File: src/rtl/ttt_pkg.sv
// Shared types and constant tables for the tic-tac-toe board controller.
package ttt_pkg;

  typedef enum logic [1:0] {
    EMPTY = 2'b00,
    P2    = 2'b01,
    P1    = 2'b10,
    DRAW  = 2'b11
  } cell_t;

  typedef enum logic [1:0] {PLAY, CHECK, DONE} state_t;

  localparam logic [15:0] COL_EDGE [0:3] = '{16'd0, 16'd213, 16'd426, 16'd640};
  localparam logic [9:0]  ROW_EDGE [0:3] = '{10'd0, 10'd160, 10'd320, 10'd480};

  localparam logic [3:0] WIN_LINES [0:7][0:2] = '{
    '{4'd0, 4'd1, 4'd2}, '{4'd3, 4'd4, 4'd5}, '{4'd6, 4'd7, 4'd8},
    '{4'd0, 4'd3, 4'd6}, '{4'd1, 4'd4, 4'd7}, '{4'd2, 4'd5, 4'd8},
    '{4'd0, 4'd4, 4'd8}, '{4'd2, 4'd4, 4'd6}
  };

  function automatic logic [1:0] cell_col(input logic [3:0] c);
    return 2'(c % 4'd3);
  endfunction

  function automatic logic [1:0] cell_row(input logic [3:0] c);
    return 2'(c / 4'd3);
  endfunction

endpackage

File: src/rtl/ttt_board_controller_btn_pulse.sv
// Two-flop synchroniser plus edge flop; one-cycle pulse per rising edge of btn.
module btn_pulse (
  input  logic clk,
  input  logic rst_n,
  input  logic btn,
  output logic pulse
);

  logic [2:0] sync;

  always_ff @(posedge clk or negedge rst_n) begin
    if (!rst_n) sync <= '0;
    else        sync <= {sync[1:0], btn};
  end

  assign pulse = sync[1] & ~sync[2];

endmodule

File: src/rtl/ttt_board_controller.sv
// Tic-tac-toe game state: cursor, marks, turn, win/draw detection, cursor cell bounds.
// Optional per-turn auto-placement timeout under `TTT_TURN_TIMEOUT_EN.
module ttt_board_controller
  import ttt_pkg::*;
#(
  parameter int TURN_CYCLES = 250000000,
  parameter int TIMER_W     = 28
) (
  input  logic        clk,
  input  logic        rst_n,
  input  logic        move_btn,
  input  logic        place_btn,
  output logic [1:0]  pos1, pos2, pos3, pos4, pos5, pos6, pos7, pos8, pos9,
  output logic [15:0] selected_square_startX,
  output logic [15:0] selected_square_endX,
  output logic [9:0]  selected_square_startY,
  output logic [9:0]  selected_square_endY,
  output logic        turn,
  output logic        game_over,
  output logic [1:0]  winner
);

  logic move_p, place_p;

  btn_pulse u_move  (.clk(clk), .rst_n(rst_n), .btn(move_btn),  .pulse(move_p));
  btn_pulse u_place (.clk(clk), .rst_n(rst_n), .btn(place_btn), .pulse(place_p));

  state_t            state, state_nxt;
  logic [8:0][1:0]   cells, cells_nxt;
  logic [3:0]        cursor, cursor_nxt;
  logic              turn_nxt, over_nxt, win, full;
  logic [1:0]        winner_nxt;
  cell_t             mark;

`ifdef TTT_TURN_TIMEOUT_EN
  logic [TIMER_W-1:0] timer, timer_nxt;
  logic [3:0]         free_idx;
  logic               timeout;

  // >= also catches the cycle after a place pulse on an occupied cell pre-empted the timeout
  assign timeout = (state == PLAY) && !place_p && (timer >= TIMER_W'(TURN_CYCLES - 1));

  always_comb begin
    free_idx = 4'd0;
    for (int i = 8; i >= 0; i--)
      if (cells[i] == EMPTY) free_idx = 4'(i);
  end

  always_comb begin
    timer_nxt = '0;
    if (state == PLAY && state_nxt == PLAY) timer_nxt = timer + 1'b1;
  end

  always_ff @(posedge clk or negedge rst_n) begin
    if (!rst_n) timer <= '0;
    else        timer <= timer_nxt;
  end
`endif

  always_comb begin
    mark = turn ? P2 : P1;
    win  = 1'b0;
    full = 1'b1;
    for (int l = 0; l < 8; l++)
      if (cells[WIN_LINES[l][0]] == mark && cells[WIN_LINES[l][1]] == mark &&
          cells[WIN_LINES[l][2]] == mark) win = 1'b1;
    for (int i = 0; i < 9; i++)
      if (cells[i] == EMPTY) full = 1'b0;
  end

  always_comb begin
    state_nxt  = state;
    cells_nxt  = cells;
    cursor_nxt = cursor;
    turn_nxt   = turn;
    winner_nxt = winner;
    over_nxt   = game_over;
    case (state)
      PLAY: begin
        if (place_p) begin
          // place takes priority; a simultaneous move is dropped even if the cell is taken
          if (cells[cursor] == EMPTY) begin
            cells_nxt[cursor] = mark;
            state_nxt         = CHECK;
          end
`ifdef TTT_TURN_TIMEOUT_EN
        end else if (timeout) begin
          cells_nxt[free_idx] = mark;
          state_nxt           = CHECK;
`endif
        end else if (move_p) begin
          cursor_nxt = (cursor == 4'd8) ? 4'd0 : cursor + 4'd1;
        end
      end
      CHECK: begin
        if (win) begin
          winner_nxt = mark;
          over_nxt   = 1'b1;
          state_nxt  = DONE;
        end else if (full) begin
          winner_nxt = DRAW;
          over_nxt   = 1'b1;
          state_nxt  = DONE;
        end else begin
          turn_nxt  = ~turn;
          state_nxt = PLAY;
        end
      end
      DONE: begin
        if (place_p) begin
          cells_nxt  = '0;
          cursor_nxt = 4'd0;
          turn_nxt   = 1'b0;
          winner_nxt = EMPTY;
          over_nxt   = 1'b0;
          state_nxt  = PLAY;
        end
      end
      default: state_nxt = PLAY;
    endcase
  end

  always_ff @(posedge clk or negedge rst_n) begin
    if (!rst_n) begin
      state                  <= PLAY;
      cells                  <= '0;
      cursor                 <= 4'd0;
      turn                   <= 1'b0;
      winner                 <= EMPTY;
      game_over              <= 1'b0;
      selected_square_startX <= COL_EDGE[0];
      selected_square_endX   <= COL_EDGE[1];
      selected_square_startY <= ROW_EDGE[0];
      selected_square_endY   <= ROW_EDGE[1];
    end else begin
      state                  <= state_nxt;
      cells                  <= cells_nxt;
      cursor                 <= cursor_nxt;
      turn                   <= turn_nxt;
      winner                 <= winner_nxt;
      game_over              <= over_nxt;
      selected_square_startX <= COL_EDGE[cell_col(cursor_nxt)];
      selected_square_endX   <= COL_EDGE[cell_col(cursor_nxt) + 2'd1];
      selected_square_startY <= ROW_EDGE[cell_row(cursor_nxt)];
      selected_square_endY   <= ROW_EDGE[cell_row(cursor_nxt) + 2'd1];
    end
  end

  assign {pos9, pos8, pos7, pos6, pos5, pos4, pos3, pos2, pos1} = cells;

endmodule

File: config.mk
export PLATFORM = ihp-sg13g2
export DESIGN_NAME = ttt_board_controller
export DESIGN_NICKNAME = d
export VERILOG_FILES = /design/src/rtl/ttt_pkg.sv /design/src/rtl/ttt_board_controller_btn_pulse.sv /design/src/rtl/ttt_board_controller.sv
export SDC_FILE = /design/constraint.sdc
export NUM_CORES = 1
export LEC_CHECK = 0
export BUFFER_PORTS_ARGS = -buffer_cell sg13g2_buf_2
export CAP_MARGIN = 20
export CORE_MARGIN = 20
export CORE_UTILIZATION = 54
export DETAILED_ROUTE_END_ITERATION = 8
export GPL_ROUTABILITY_DRIVEN = 0
export PLACE_DENSITY = 0.8
export SYNTH_ARGS = -nofsm -noshare
export SYNTH_HDL_FRONTEND = slang
export SYNTH_SLANG_ARGS = --single-unit
File: constraint.sdc
create_clock -name clk -period 1.95 [get_ports clk]
set_clock_uncertainty 0.1 [all_clocks]
set_input_delay 0.195 -clock clk [delete_from_list [all_inputs] [get_ports clk]]
set_output_delay 0.195 -clock clk [all_outputs]
set_load 0.05 [all_outputs]
File: ihp-sg13g2_excerpts/config.mk
# Excerpt of ihp-sg13g2/config.mk
# A value set with ?= is a default, which the design's own settings replace.
export DONT_USE_CELLS += \
sg13g2_lgcp_1 \
sg13g2_sighold \
sg13g2_slgcp_1 \
sg13g2_dfrbp_2
export IO_PLACER_V ?= Metal2
export IO_PLACER_H ?= Metal3
export MIN_ROUTING_LAYER    ?= Metal2
export MAX_ROUTING_LAYER    ?= Metal5
File: ihp-sg13g2_excerpts/tech.lef
# Excerpt of ihp-sg13g2/lef/sg13g2_tech.lef
LAYER Metal1
  TYPE ROUTING ;
  DIRECTION HORIZONTAL ;
  PITCH 0.42 ;
  WIDTH 0.16 ;
END Metal1
LAYER Metal2
  TYPE ROUTING ;
  DIRECTION VERTICAL ;
  PITCH 0.48 ;
  WIDTH 0.20 ;
END Metal2
LAYER Metal3
  TYPE ROUTING ;
  DIRECTION HORIZONTAL ;
  PITCH 0.42 ;
  WIDTH 0.20 ;
END Metal3
LAYER Metal4
  TYPE ROUTING ;
  DIRECTION VERTICAL ;
  PITCH 0.48 ;
  WIDTH 0.20 ;
END Metal4
LAYER Metal5
  TYPE ROUTING ;
  DIRECTION HORIZONTAL ;
  PITCH 0.42 ;
  WIDTH 0.20 ;
END Metal5
# Excerpt of ihp-sg13g2/lef/sg13g2_stdcell.lef
SITE CoreSite
  CLASS CORE ;
  SIZE 0.48 BY 3.78 ;
END CoreSite
File: ihp-sg13g2_excerpts/setRC.tcl
# Excerpt of ihp-sg13g2/setRC.tcl
# kohm/um and pF/um, for estimates until the routed wires are extracted.
set_layer_rc -layer Metal2 -resistance 2.53519E-03 -capacitance 1.69121E-04
set_layer_rc -layer Metal3 -resistance 1.54329E-03 -capacitance 1.82832E-04
set_layer_rc -layer Metal4 -resistance 6.31424E-04 -capacitance 1.66454E-04
set_layer_rc -layer Metal5 -resistance 6.84051E-04 -capacitance 8.57431E-05
set_wire_rc -signal -resistance 2.07259E-03 -capacitance 1.73072E-04
set_wire_rc -clock -resistance 2.48603E-03 -capacitance 1.44812E-04
File: ihp-sg13g2_excerpts/cells.lib
/* Excerpt of the cell library that the flow read, with its values unchanged. It holds, for a
   selection of cell families, the type with the most instances after synthesis of the first run. It
   also covers part of the worst setup path after layout of the first run. Delay tables are given
   for some arcs of that path. Where several tables fit an arc's edges, the slowest sets its delay;
   tables that set no delay on this path are left out. Other cells, attributes and tables are
   omitted. */
/* ihp-sg13g2/lib/sg13g2_stdcell_typ_1p20V_25C.lib */
library (sg13g2_stdcell_typ_1p20V_25C) {
  delay_model : table_lookup;
  capacitive_load_unit (1,pf);
  leakage_power_unit : "1pW";
  time_unit : "1ns";
  voltage_unit : "1V";
  input_threshold_pct_fall : 50;
  input_threshold_pct_rise : 50;
  nom_temperature : 25;
  nom_voltage : 1.2;
  output_threshold_pct_fall : 50;
  output_threshold_pct_rise : 50;
  slew_lower_threshold_pct_fall : 20;
  slew_lower_threshold_pct_rise : 20;
  slew_upper_threshold_pct_fall : 80;
  slew_upper_threshold_pct_rise : 80;
  operating_conditions (sg13g2_stdcell_typ_1p20V_25C) {
    process : 1;
    temperature : 25;
    voltage : 1.2;
  }
  lu_table_template (TIMING_DELAY_7x7ds1) {
    variable_1 : input_net_transition;
    variable_2 : total_output_net_capacitance;
  }
  cell (sg13g2_buf_1) {
    area : 7.2576;
    cell_leakage_power : 110.317;
    pin (X) {
      direction : "output";
      function : "A";
    }
    pin (A) {
      direction : "input";
      capacitance : 0.00226339;
      rise_capacitance : 0.00229273;
      fall_capacitance : 0.00223405;
    }
  }
  cell (sg13g2_dfrbpq_1) {
    area : 48.9888;
    cell_leakage_power : 510.516;
    pin (Q) {
      direction : "output";
      function : "IQ";
    }
    pin (CLK) {
      direction : "input";
      capacitance : 0.00276968;
      rise_capacitance : 0.00296935;
      fall_capacitance : 0.00253673;
    }
    pin (D) {
      direction : "input";
      capacitance : 0.00141962;
      rise_capacitance : 0.00140953;
      fall_capacitance : 0.00142972;
    }
    pin (RESET_B) {
      direction : "input";
      capacitance : 0.00508666;
      rise_capacitance : 0.00509659;
      fall_capacitance : 0.00507838;
    }
    ff (IQ,IQN) {
      clear : "RESET_B'";
      clocked_on : "CLK";
      next_state : "D";
    }
  }
  cell (sg13g2_mux4_1) {
    area : 38.1024;
    pin (X) {
      direction : "output";
      function : "(A0*(!S0*!S1))+(A1*(S0*!S1))+(A2*(!S0*S1))+(A3*(S0*S1))";
      timing () {
        related_pin : "S0";
        timing_sense : negative_unate;
        timing_type : combinational;
        when : "(A2 * !A3 * S1)";
        cell_fall (TIMING_DELAY_7x7ds1) {
          index_1 ("0.0186, 0.0966, 0.174, 0.3294, 0.6408, 1.263, 2.5074");
          index_2 ("0.001, 0.0234, 0.039, 0.0648, 0.108, 0.18, 0.3");
          values ( \
            "0.194835, 0.275779, 0.316005, 0.376246, 0.473544, 0.633285, 0.898353", \
            "0.234428, 0.315231, 0.355565, 0.416041, 0.513167, 0.672991, 0.938279", \
            "0.259685, 0.3404, 0.380296, 0.440952, 0.538142, 0.697789, 0.963171", \
            "0.296848, 0.377372, 0.417106, 0.477745, 0.574825, 0.734406, 0.999884", \
            "0.352369, 0.433161, 0.472763, 0.533236, 0.630368, 0.789764, 1.05485", \
            "0.432988, 0.514317, 0.554269, 0.61458, 0.711835, 0.871289, 1.13639", \
            "0.545097, 0.628162, 0.66899, 0.729649, 0.827378, 0.987331, 1.25271" \
          );
        }
      }
    }
    pin (A0) {
      direction : "input";
      capacitance : 0.0027824;
      rise_capacitance : 0.00282588;
      fall_capacitance : 0.00273892;
    }
    pin (A1) {
      direction : "input";
      capacitance : 0.00275974;
      rise_capacitance : 0.00280055;
      fall_capacitance : 0.00271894;
    }
    pin (A2) {
      direction : "input";
      capacitance : 0.00278105;
      rise_capacitance : 0.0028228;
      fall_capacitance : 0.0027393;
    }
    pin (A3) {
      direction : "input";
      capacitance : 0.00284281;
      rise_capacitance : 0.00288339;
      fall_capacitance : 0.00280222;
    }
    pin (S0) {
      direction : "input";
      capacitance : 0.00824878;
      rise_capacitance : 0.00983066;
      fall_capacitance : 0.0066669;
    }
    pin (S1) {
      direction : "input";
      capacitance : 0.00501805;
      rise_capacitance : 0.0050733;
      fall_capacitance : 0.0049628;
    }
  }
  cell (sg13g2_nand2_1) {
    area : 7.2576;
    cell_leakage_power : 81.2456;
    pin (Y) {
      direction : "output";
      function : "!(A*B)";
    }
    pin (A) {
      direction : "input";
      capacitance : 0.00288593;
      rise_capacitance : 0.00292764;
      fall_capacitance : 0.00284422;
    }
    pin (B) {
      direction : "input";
      capacitance : 0.00297812;
      rise_capacitance : 0.00309603;
      fall_capacitance : 0.0028602;
    }
  }
  cell (sg13g2_nor2_1) {
    area : 7.2576;
    cell_leakage_power : 82.9235;
    pin (Y) {
      direction : "output";
      function : "!(A+B)";
    }
    pin (A) {
      direction : "input";
      capacitance : 0.00304068;
      rise_capacitance : 0.00301218;
      fall_capacitance : 0.00306918;
    }
    pin (B) {
      direction : "input";
      capacitance : 0.00291906;
      rise_capacitance : 0.00299277;
      fall_capacitance : 0.00284534;
    }
  }
  cell (sg13g2_o21ai_1) {
    area : 9.072;
    cell_leakage_power : 126.64;
    pin (Y) {
      direction : "output";
      function : "!((A1+A2)*B1)";
      timing () {
        related_pin : "A1";
        timing_sense : negative_unate;
        timing_type : combinational;
        cell_fall (TIMING_DELAY_7x7ds1) {
          index_1 ("0.0186, 0.0966, 0.174, 0.3294, 0.6408, 1.263, 2.5074");
          index_2 ("0.001, 0.0234, 0.039, 0.0648, 0.108, 0.18, 0.3");
          values ( \
            "0.0463427, 0.141384, 0.206096, 0.312835, 0.491527, 0.788969, 1.28459", \
            "0.0732122, 0.176555, 0.241735, 0.348663, 0.527427, 0.824863, 1.32033", \
            "0.089886, 0.206298, 0.274053, 0.382101, 0.560917, 0.858647, 1.35448", \
            "0.11147, 0.254549, 0.329951, 0.444608, 0.626838, 0.925009, 1.42063", \
            "0.137592, 0.328458, 0.419869, 0.550991, 0.749079, 1.05726, 1.55546", \
            "0.166737, 0.433131, 0.552685, 0.716619, 0.949946, 1.29328, 1.81636", \
            "0.199399, 0.565233, 0.732938, 0.954609, 1.25187, 1.66783, 2.264" \
          );
        }
      }
    }
    pin (A1) {
      direction : "input";
      capacitance : 0.00337155;
      rise_capacitance : 0.00346418;
      fall_capacitance : 0.00327892;
    }
    pin (A2) {
      direction : "input";
      capacitance : 0.0033406;
      rise_capacitance : 0.00352754;
      fall_capacitance : 0.00315366;
    }
    pin (B1) {
      direction : "input";
      capacitance : 0.00320963;
      rise_capacitance : 0.00329962;
      fall_capacitance : 0.00311964;
    }
  }
  cell (sg13g2_or4_1) {
    area : 14.5152;
    pin (X) {
      direction : "output";
      function : "(A+B+C+D)";
      timing () {
        related_pin : "C";
        timing_sense : positive_unate;
        timing_type : combinational;
        cell_rise (TIMING_DELAY_7x7ds1) {
          index_1 ("0.0186, 0.0966, 0.174, 0.3294, 0.6408, 1.263, 2.5074");
          index_2 ("0.001, 0.0234, 0.039, 0.0648, 0.108, 0.18, 0.3");
          values ( \
            "0.0632132, 0.130249, 0.173918, 0.24555, 0.365473, 0.564828, 0.896996", \
            "0.102769, 0.170499, 0.214187, 0.285998, 0.4058, 0.605662, 0.937769", \
            "0.128953, 0.197958, 0.241579, 0.313362, 0.433222, 0.632724, 0.965136", \
            "0.166645, 0.238558, 0.282223, 0.353139, 0.472999, 0.672387, 1.00463", \
            "0.218197, 0.297693, 0.340291, 0.411782, 0.531477, 0.730495, 1.06269", \
            "0.285705, 0.380594, 0.42176, 0.493024, 0.612036, 0.811305, 1.14276", \
            "0.365937, 0.482536, 0.530753, 0.601807, 0.721045, 0.919999, 1.25189" \
          );
        }
      }
    }
    pin (A) {
      direction : "input";
      capacitance : 0.00258785;
      rise_capacitance : 0.00260102;
      fall_capacitance : 0.00257468;
    }
    pin (B) {
      direction : "input";
      capacitance : 0.00249715;
      rise_capacitance : 0.00253225;
      fall_capacitance : 0.00246206;
    }
    pin (C) {
      direction : "input";
      capacitance : 0.00246439;
      rise_capacitance : 0.00251537;
      fall_capacitance : 0.00241342;
    }
    pin (D) {
      direction : "input";
      capacitance : 0.00238229;
      rise_capacitance : 0.00248657;
      fall_capacitance : 0.00227801;
    }
  }
}
Use of the excerpt's cells after synthesis of the first run
- cells by type (cell ; count ; total area (µm²)):
    buf_1 ; 45 ; 326.6
    o21ai_1 ; 44 ; 399.2
    dfrbpq_1 ; 42 ; 2057.5
    nor2_1 ; 24 ; 174.2
    nand2_1 ; 19 ; 137.9
    or4_1 ; 3 ; 43.5
    mux4_1 ; 2 ; 76.2
    other types (31) ; 128 ; 1438.6
    all cells ; 307 ; 4653.7

Slew, load and delay along the final worst setup path of the first run
Extracted parasitics: loads include the wires, and delays are computed at the effective capacitance, not at the whole load.
- kind: register to register
- launch clock arrival: 0.2231 ns
- arc by arc (cell ; pins ; edge in and out ; input wire delay (ns) ; slew at the input (ns) ; load (pF) ; arc delay (ns) ; arrival at the output (ns)):
    dfrbpq_1 ; CLK to Q ; rise to rise ; 0.0000 ; 0.0415 ; 0.0342 ; 0.2627 ; 0.4858
    buf_1 ; A to X ; rise to rise ; 0.0003 ; 0.1440 ; 0.0275 ; 0.1739 ; 0.6600
    mux4_1 ; S0 to X ; rise to fall ; 0.0001 ; 0.1186 ; 0.0037 ; 0.2512 ; 0.9113
    nor2b_1 ; A to Y ; fall to rise ; 0.0000 ; 0.0404 ; 0.0037 ; 0.0580 ; 0.9693
    or4_1 ; C to X ; rise to rise ; 0.0000 ; 0.0518 ; 0.0102 ; 0.1077 ; 1.0770
    a21o_1 ; A2 to X ; rise to rise ; 0.0001 ; 0.0536 ; 0.0395 ; 0.2152 ; 1.2923
    buf_1 ; A to X ; rise to rise ; 0.0007 ; 0.1675 ; 0.0404 ; 0.2163 ; 1.5093
    o21ai_1 ; A1 to Y ; rise to fall ; 0.0003 ; 0.1702 ; 0.0058 ; 0.1141 ; 1.6237
    o21ai_1 ; B1 to Y ; fall to rise ; 0.0001 ; 0.0683 ; 0.0036 ; 0.0520 ; 1.6757
- arrival: 1.6758 ns
- required time: 1.9425 ns
- path slack: 0.2668 ns

==> flow_summary.yaml, run 1 <==
timing:
  finalWorstSetupSlack_ps: 267
  fmax_mhz: 594
  rsz0062_at_grt: "false"
  period_share: 0.863
  drv_fanout: 0
  hold_slack_ps: 74.3
  hold_violations: 0
  slew_violations: 0
  slew_headroom: 0.844
  finalSetupTns_ps: 0
  setup_viol: 0
  fin_crit_ps: 1680
  worst_pin_slew_ps: 390
synthesis:
  synth_area_sq_um: 4650
  ys_seq_elements: 42
  synth_common_cells: "buf_1 (45), o21ai_1 (44), dfrbpq_1 (42)"
  synthCells: 307
  synthTopCellsByArea: "dfrbpq_1 (44%), o21ai_1 (8.6%), buf_1 (7.0%)"
  syn_avg_cell_area_sq_um: 15.2
  yosys.area.top_type: "dfrbpq_1"
  yosysMostFrequentCell: "buf_1"
  yosysTopAreaCellShare: 0.442
  yosysUniqueCellTypes: 38
  yosys_warnings: 1
  seq_area_frac_synth: 0.442
  ys.flop_type: "dfrbpq_1"
floorplan:
  die-width_um: 133
  ios: 78
  chipHeight_um: 133
  initial_utilization: 0.578
  die_area_sq_um: 17600
  taps: 0
  core-area_sq_um: 8050
  rows: 23
worst_setup_path:
  worstPathRequired_ps: 1940
  worstPathArrival_ps: 1680
  r2r_slack_ps: 270
  cpMaxStageDelayCell: "dfrbpq_1"
  critPathMaxStageDelay_ps: 260
  startpoint_type: "flop"
  path_cells: "buf_1 -> mux4_1 -> nor2b_1 -> or4_1 -> a21o_1 -> buf_1 -> o21ai_1 -> o21ai_1"
  crit_type: "flop to flop"
  end_kind: "flop"
  cp_max_fo: 8
clock_network:
  cts_root_buf: "buf_4"
  numCtsBuffers: 9
  cts_setup_buffers: 0
  cts_tree: "done"
  cts.path.max_buffers: 2
  clock-sinks: 42
  clock_latency_ps: 230
  htreeDepth: 3
  clk_pin_slew_worst_paths_ps: 40
route:
  wl_metal3_mm: 3.95
  first_iter_violations: 107
  dr.pass1.iters: 4
  routed_wl_mm: 9.00
  post_drt_wl_per_cell_um: 24.8
  vias: 2139
  drc: 0
  wl_metal2_mm: 4.84
  metal4_length_um: 210
  drtAntennaViolNets: 0
  via_per_inst: 5.89
power_and_ir_drop:
  ir_drop_v: 0.00450
  power.leakage_nw: 210
  power.density_nw_per_um2: 877
global_route:
  grt_pass1_wl_mm: 13.9
  overflow: 0
  grt_max_degree: 9
  antenna_found_initial: 0
  grt_usage: 0.0714
  grt_pass1_vias: 2157
final_layout:
  diodes: 0
  final_cell_area_sq_um: 5090
  drive_above_1_share: 0.198
  nNetsFinal: 363
  areaGrowthSynthToFinish_pct: 9.28
place:
  post-dp-hpwl_mm: 7.23
  placed_cell_area_sq_um: 4890
  port_buffers: 51
  place_ws_ps: 305
min_path:
  hold_path.class: "input pin to async pin"
outcome:
  status: "finished, final reports clean"
job:
  drv_cap: 0
## worst paths after layout
kind / startpoint / end / cells after the start
worst max-delay path: cursor[0]$_DFF_PN0_ / pos1[1]$_DFFE_PN0P_ / 8
worst min-delay path: rst_n / u_place.sync[0]$_DFF_PN0_ / 1
worst max register to register: cursor[0]$_DFF_PN0_ / pos1[1]$_DFFE_PN0P_ / 8
worst min register to register: u_place.sync[0]$_DFF_PN0_ / u_place.sync[1]$_DFF_PN0_ / 0
max in group asynchronous: rst_n / turn$_DFFE_PN0P_ / 3
min in group clk: u_place.sync[0]$_DFF_PN0_ / u_place.sync[1]$_DFF_PN0_ / 0
## timing repair
action	4_1_cts	5_1_grt
hold buffers	2	0
gates resized for setup	0	0
hold endpoints to repair	2	0
## cell type report
| cell class | count | area (sq um) |
|---|---|---|
| fillers | 428 | 2970 |
| tie cells | 26 | 189 |
| clock inverters | 6 | 32.7 |
| repair buffers | 72 | 633 |
| multi-input cells | 196 | 1980 |
| flip-flops and latches | 42 | 2060 |
| clock buffers | 9 | 131 |
| inverters | 12 | 67.1 |
## flip-flops by register name, indices dropped and copies added (netlist names), 2 cells and up
signal,flops
u_place.sync,3
pos7,2
pos1,2
pos6,2
pos5,2
winner,2
selected_square_endY,2
pos4,2
u_move.sync,3
pos9,2
pos8,2
pos2,2
selected_square_startY,2
cursor,4
selected_square_endX,2
state,2
pos3,2
selected_square_startX,2
## per-layer routing
| layer | share of wire | global-route usage |
|---|---|---|
| Metal5 | 0 | 0 |
| Metal4 | 0.023 | 0 |
| Metal3 | 0.44 | 0.113 |
| Metal2 | 0.54 | 0.181 |
## worst max-delay path, delay by kind of cell, from the launching register on
family,cells,cell delay (ps)
AO/OA/AOI/OAI,3,380
buffers and inverters,2,390
flip-flops,1,260
multiplexers,1,250
AND/OR/NAND/NOR,2,170
## layout by cell type (no fill, tap or decap), types with 4 or more instances in the layout
cell,count
a21oi_1,14
a221oi_1,4
a22oi_1,6
buf_1,19
buf_2,51
buf_4,9
dfrbpq_1,42
inv_1,17
mux2_1,7
nand2_1,19
nand2b_1,12
nand3b_1,6
nor2_1,24
nor2b_1,13
nor3_1,10
nor4_1,4
o21ai_1,44
tielo,25
## logic make-up (layout without fill, tap and decap cells)
| logic type | Yosys count | in the layout | synth area share |
|---|---|---|---|
| xor+xnor | 2 | 2 | 0.00624 |
| mux | 10 | 10 | 0.0480 |
| buf+inv | 67 | 99 | 0.130 |
| other cells | 2 | 26 | 0.00312 |
| simple gates | 113 | 113 | 0.223 |
| flops | 42 | 42 | 0.442 |
| compound gates | 71 | 71 | 0.148 |
## power by group
part | switching [mW] | internal [mW] | total (mW)
sequential | 0.234 | 1.62 | 1.85
combinational | 1.51 | 0.725 | 2.23
clock | 0.191 | 0.179 | 0.369
total | 1.93 | 2.52 | 4.46
## metrics by stage
step	util	total power [mW]	instances
after global placement	0.607	4.06	346
after detailed placement	0.607	4.10	346
after CTS	0.631	4.47	363
after global routing	0.631	4.70	363
after floorplan	-	3.68	331
final	0.631	4.46	363
Note: power is estimated with default switching activity, not from simulation.
==> run 2, diff against run 1 <==
Settings changed: CELL_PAD_IN_SITES_DETAIL_PLACEMENT from default to 2, CELL_PAD_IN_SITES_GLOBAL_PLACEMENT from default to 2, CORE_UTILIZATION 54 to 33, PLACE_DENSITY 0.8 to 0.79, SKIP_LAST_GASP from default to 1.
==> flow_summary.yaml, run 2 (synthesis gave the netlist of run 1 again) <==
global_route:
  grt_pass1_vias: 2473
  overflow: 0
  grt_usage: 0.0593
  antenna_found_initial: 0
  grt_max_degree: 9
  grt_pass1_wl_mm: 16.9
clock_network:
  ctsResizeCount: 0
  clock_latency_ps: 240
  htreeDepth: 3
  clk_pin_slew_worst_paths_ps: 50
  numCtsBuffers: 9
  cts.path.max_buffers: 2
  cts_root_buf: "buf_4"
  clock-sinks: 42
  cts_tree: "done"
timing:
  fmax_mhz: 594
  rsz0062_at_grt: "false"
  hold_slack_ps: 29.5
  worst_pin_slew_ps: 342
  fin_crit_ps: 1680
  finalWorstSetupSlack_ps: 266
  slew_violations: 0
  period_share: 0.863
  hold_violations: 0
  drv_fanout: 0
  setup_viol: 0
  finalSetupTns_ps: 0
  slew_headroom: 0.864
final_layout:
  reg.largest.list: "cursor (4), u_move.sync (3), u_place.sync (3)"
  regMostFlops: "cursor"
  drive_above_1_share: 0.200
  fin_util: 0.379
  final_cell_mix: "buf_2 (52), o21ai_1 (44), dfrbpq_1 (42)"
  areaGrowthSynthToFinish_pct: 9.63
  nNetsFinal: 365
  largest_reg_flops: 4
  layout_commonest_cell: "buf_2"
  diodes: 0
worst_setup_path:
  end_kind: "flop"
  worstPathRequired_ps: 1950
  crit_type: "flop to flop"
  cp_max_fo: 8
  startpoint_type: "flop"
  worstPathArrival_ps: 1690
  reg2reg_depth: 8
place:
  port_buffers: 51
  post-dp-hpwl_mm: 8.68
  place_ws_ps: 310
power_and_ir_drop:
  power.leakage_nw: 531
  total_power_mw: 4.55
  p_int_mw: 2.53
  p_sw_mw: 2.03
  switching_share: 0.445
  power.density_nw_per_um2: 893
  ir_drop_v: 0.00615
  comb_power_share: 0.506
  pwr-share-clk: 0.085
  power_frac_seq: 0.410
route:
  vias: 2193
  drtAntennaViolNets: 0
  post_drt_wl_per_cell_um: 30.1
  first_iter_violations: 77
  routed_wl_mm: 11.0
  drc: 0
  via_per_inst: 6.01
  dr.pass1.iters: 4
floorplan:
  core-area_sq_um: 13400
  die-width_um: 159
  die_area_sq_um: 25200
  ios: 78
  initial_utilization: 0.346
  rows: 30
  chipHeight_um: 159
  taps: 0
job:
  drv_cap: 0
min_path:
  hold_path.class: "input pin to async pin"
outcome:
  status: "finished, final reports clean"
==> run 2: cell count changes in the layout (fill, tap and decap cells not counted), sizes merged <==
cell,before,now
buf,79,81
==> run 2: timing repair <==
| item | in CTS | in global routing |
|---|---|---|
| endpoints found under the hold margin | 2 | 0 |
| hold buffers | 2 | 0 |
| endpoints found under the setup margin | 0 | 0 |
| setup buffers | 0 | 0 |
==> run 2: path summary, 6_finish.rpt <==
check,from,endpoint,slack [ps]
min,rst_n,game_over$_DFFE_PN0P_,30
min reg2reg,u_move.sync[0]$_DFF_PN0_,u_move.sync[1]$_DFF_PN0_,100
max in group asynchronous,rst_n,cursor[3]$_DFF_PN0_,1170
max,cursor[0]$_DFF_PN0_,pos9[0]$_DFFE_PN0P_,270
min in group clk,u_move.sync[0]$_DFF_PN0_,u_move.sync[1]$_DFF_PN0_,100
max reg2reg,cursor[0]$_DFF_PN0_,pos9[0]$_DFFE_PN0P_,270
==> run 2: through the flow <==
stage / instance area, sq um / instances
after CTS: 5100 / 365
final: 5100 / 365
after global routing: 5100 / 365
after global placement: 4910 / 348
after floorplan: 4830 / 331
after detailed placement: 4910 / 348
==> run 2: power by group through the flow <==
stage / clock network (mW) / registers [mW] / logic, mW
floorplan: 0 / 2.18 / 1.50
global placement: 0 / 1.87 / 2.26
detailed placement: 0 / 1.89 / 2.30
CTS: 0.394 / 1.87 / 2.32
global route: 0.430 / 1.91 / 2.48
finish: 0.385 / 1.87 / 2.30
==> run 2: final cells by class <==
class,instances,area (sq um)
Clock buffer,9,131
Fill cell,940,8340
Multi-Input combinational cell,196,1980
Tie cell,26,189
Clock inverter,6,32.7
Timing Repair Buffer,74,650
Inverter,12,67.1
Sequential cell,42,2060
==> run 2: worst max-delay path: stages (launching register included) <==
cell and delay, ps:
dfrbpq_1 260, buf_1 180, mux4_1 250, nor2b_1 60, or4_1 110, a21o_1 190, buf_1 220, o21ai_1 110
o21ai_1 50
==> run 2: layer usage <==
metal | share of wire | wire length [um] | GRT usage | vias to the layer above
Metal1 | - | - | - | 1131
Metal2 | 0.58 | 6320 | 0.156 | 1046
Metal4 | 0.0035 | 38 | 0 | 0
Metal5 | 0 | 0 | 0 | -
Metal3 | 0.42 | 4620 | 0.0893 | 16
==> run 3, diff against run 2 <==
Settings changed: PLACE_DENSITY 0.79 to 0.84.
==> flow_summary.yaml, run 3 (synthesis gave the netlist of run 1 again) <==
outcome:
  status: "finished, final reports clean"
floorplan:
  ios: 78
  chipHeight_um: 159
  rows: 30
  die_area_sq_um: 25200
  die-width_um: 159
  core-area_sq_um: 13400
  initial_utilization: 0.346
  taps: 0
place:
  post-dp-hpwl_mm: 9.16
  place_ws_ps: 271
  placed_cell_area_sq_um: 4910
  port_buffers: 51
worst_setup_path:
  cp-startpoint: "cursor[0]$_DFF_PN0_"
  worstPathArrival_ps: 1690
  cp_max_fo: 8
  r2r-start: "cursor[0]$_DFF_PN0_"
  startpoint_type: "flop"
  worstPathRequired_ps: 1950
  end_kind: "flop"
  crit_type: "flop to flop"
timing:
  drv_fanout: 0
  hold_violations: 0
  rsz0062_at_grt: "false"
  finalWorstSetupSlack_ps: 264
  setup_viol: 0
  fmax_mhz: 593
  slew_violations: 0
  period_share: 0.864
  fin_crit_ps: 1690
  finalSetupTns_ps: 0
  worst_pin_slew_ps: 431
  slew_headroom: 0.828
final_layout:
  regMostFlops: "cursor"
  final_cell_area_sq_um: 5100
  final_cell_mix: "buf_2 (53), o21ai_1 (44), dfrbpq_1 (42)"
  diodes: 0
  reg.largest.list: "cursor (4), u_move.sync (3), u_place.sync (3)"
  largest_reg_flops: 4
  areaGrowthSynthToFinish_pct: 9.67
  nNetsFinal: 365
  layout_commonest_cell: "buf_2"
  drive_above_1_share: 0.203
clock_network:
  numCtsBuffers: 9
  clock_latency_ps: 230
  ctsResizeCount: 0
  htreeDepth: 3
  cts.path.max_buffers: 2
  clock-sinks: 42
  cts_tree: "done"
  clk_pin_slew_worst_paths_ps: 50
  cts_root_buf: "buf_4"
route:
  post_drt_wl_per_cell_um: 31.4
  via_per_inst: 6.01
  drtAntennaViolNets: 0
  vias: 2195
  dr.pass1.iters: 4
  routed_wl_mm: 11.5
  first_iter_violations: 101
  drc: 0
power_and_ir_drop:
  power.leakage_nw: 533
  ir_drop_v: 0.0109
  power.density_nw_per_um2: 900
global_route:
  grt_pass1_wl_mm: 17.5
  grt_max_degree: 9
  overflow: 0
  grt_usage: 0.0615
  antenna_found_initial: 0
  grt_pass1_vias: 2388
min_path:
  worstHoldStart: "u_move.sync[0]$_DFF_PN0_"
  hold_path.class: "flop to flop"
job:
  drv_cap: 0
-- run 3: changes by cell type in the layout (fill, tap and decap cells not counted) --
cell | previous run | this run
buf_1 | 20 | 19
buf_2 | 52 | 53
-- run 3: area by class of cell --
type,count,area (sq um)
Sequential cell,42,2060
Tie cell,26,189
Inverter,12,67.1
Fill cell,944,8340
Timing Repair Buffer,74,651
Clock buffer,9,131
Multi-Input combinational cell,196,1980
Clock inverter,6,32.7
-- run 3: metal layers --
layer / GRT usage / share of wire / wire [um]
Metal5: 0 / 0 / 0
Metal4: 0 / 0.0054 / 62
Metal3: 0.0882 / 0.41 / 4650
Metal2: 0.168 / 0.59 / 6750
-- run 3: path summary, 6_finish.rpt --
kind	end	slack, ps	cells past startpoint
min in group asynchronous	u_place.sync[1]$_DFF_PN0_	120	1
worst max register to register	pos3[1]$_DFFE_PN0P_	260	8
worst min-delay path	u_move.sync[1]$_DFF_PN0_	100	0
max in group asynchronous	winner[0]$_DFFE_PN0P_	1150	3
worst min register to register	u_move.sync[1]$_DFF_PN0_	100	0
worst max-delay path	pos3[1]$_DFFE_PN0P_	260	8
-- run 3: per-stage QoR --
step / utilization / power (mW) / hold slack (ps) / instances
2_1_floorplan: - / 3.68 / 83.6 / 331
3_3_place_gp: 0.365 / 4.13 / 86.0 / 348
3_5_place_dp: 0.365 / 4.22 / 90.2 / 348
4_1_cts: 0.380 / 4.62 / 103 / 365
5_1_grt: 0.380 / 4.85 / 110 / 365
6_report: 0.380 / 4.59 / 101 / 365
-- run 3: critical path: stages (launching register included) --
cell and delay [ps]:
dfrbpq_1 250, buf_2 170, mux4_1 260, nor2b_1 60, or4_1 110, a21o_1 220
buf_1 220, o21ai_1 120, o21ai_1 50
-- run 3: where the power goes --
group	switching (mW)	total (mW)	internal, mW
clock	0.207	0.387	0.179
sequential	0.243	1.86	1.62
combinational	1.61	2.34	0.736
total	2.06	4.59	2.53
-- run 3: repair_timing --
| item | in CTS | in global routing |
|---|---|---|
| setup buffers | 0 | 0 |
| hold endpoints to repair | 2 | 0 |
| hold buffers | 2 | 0 |
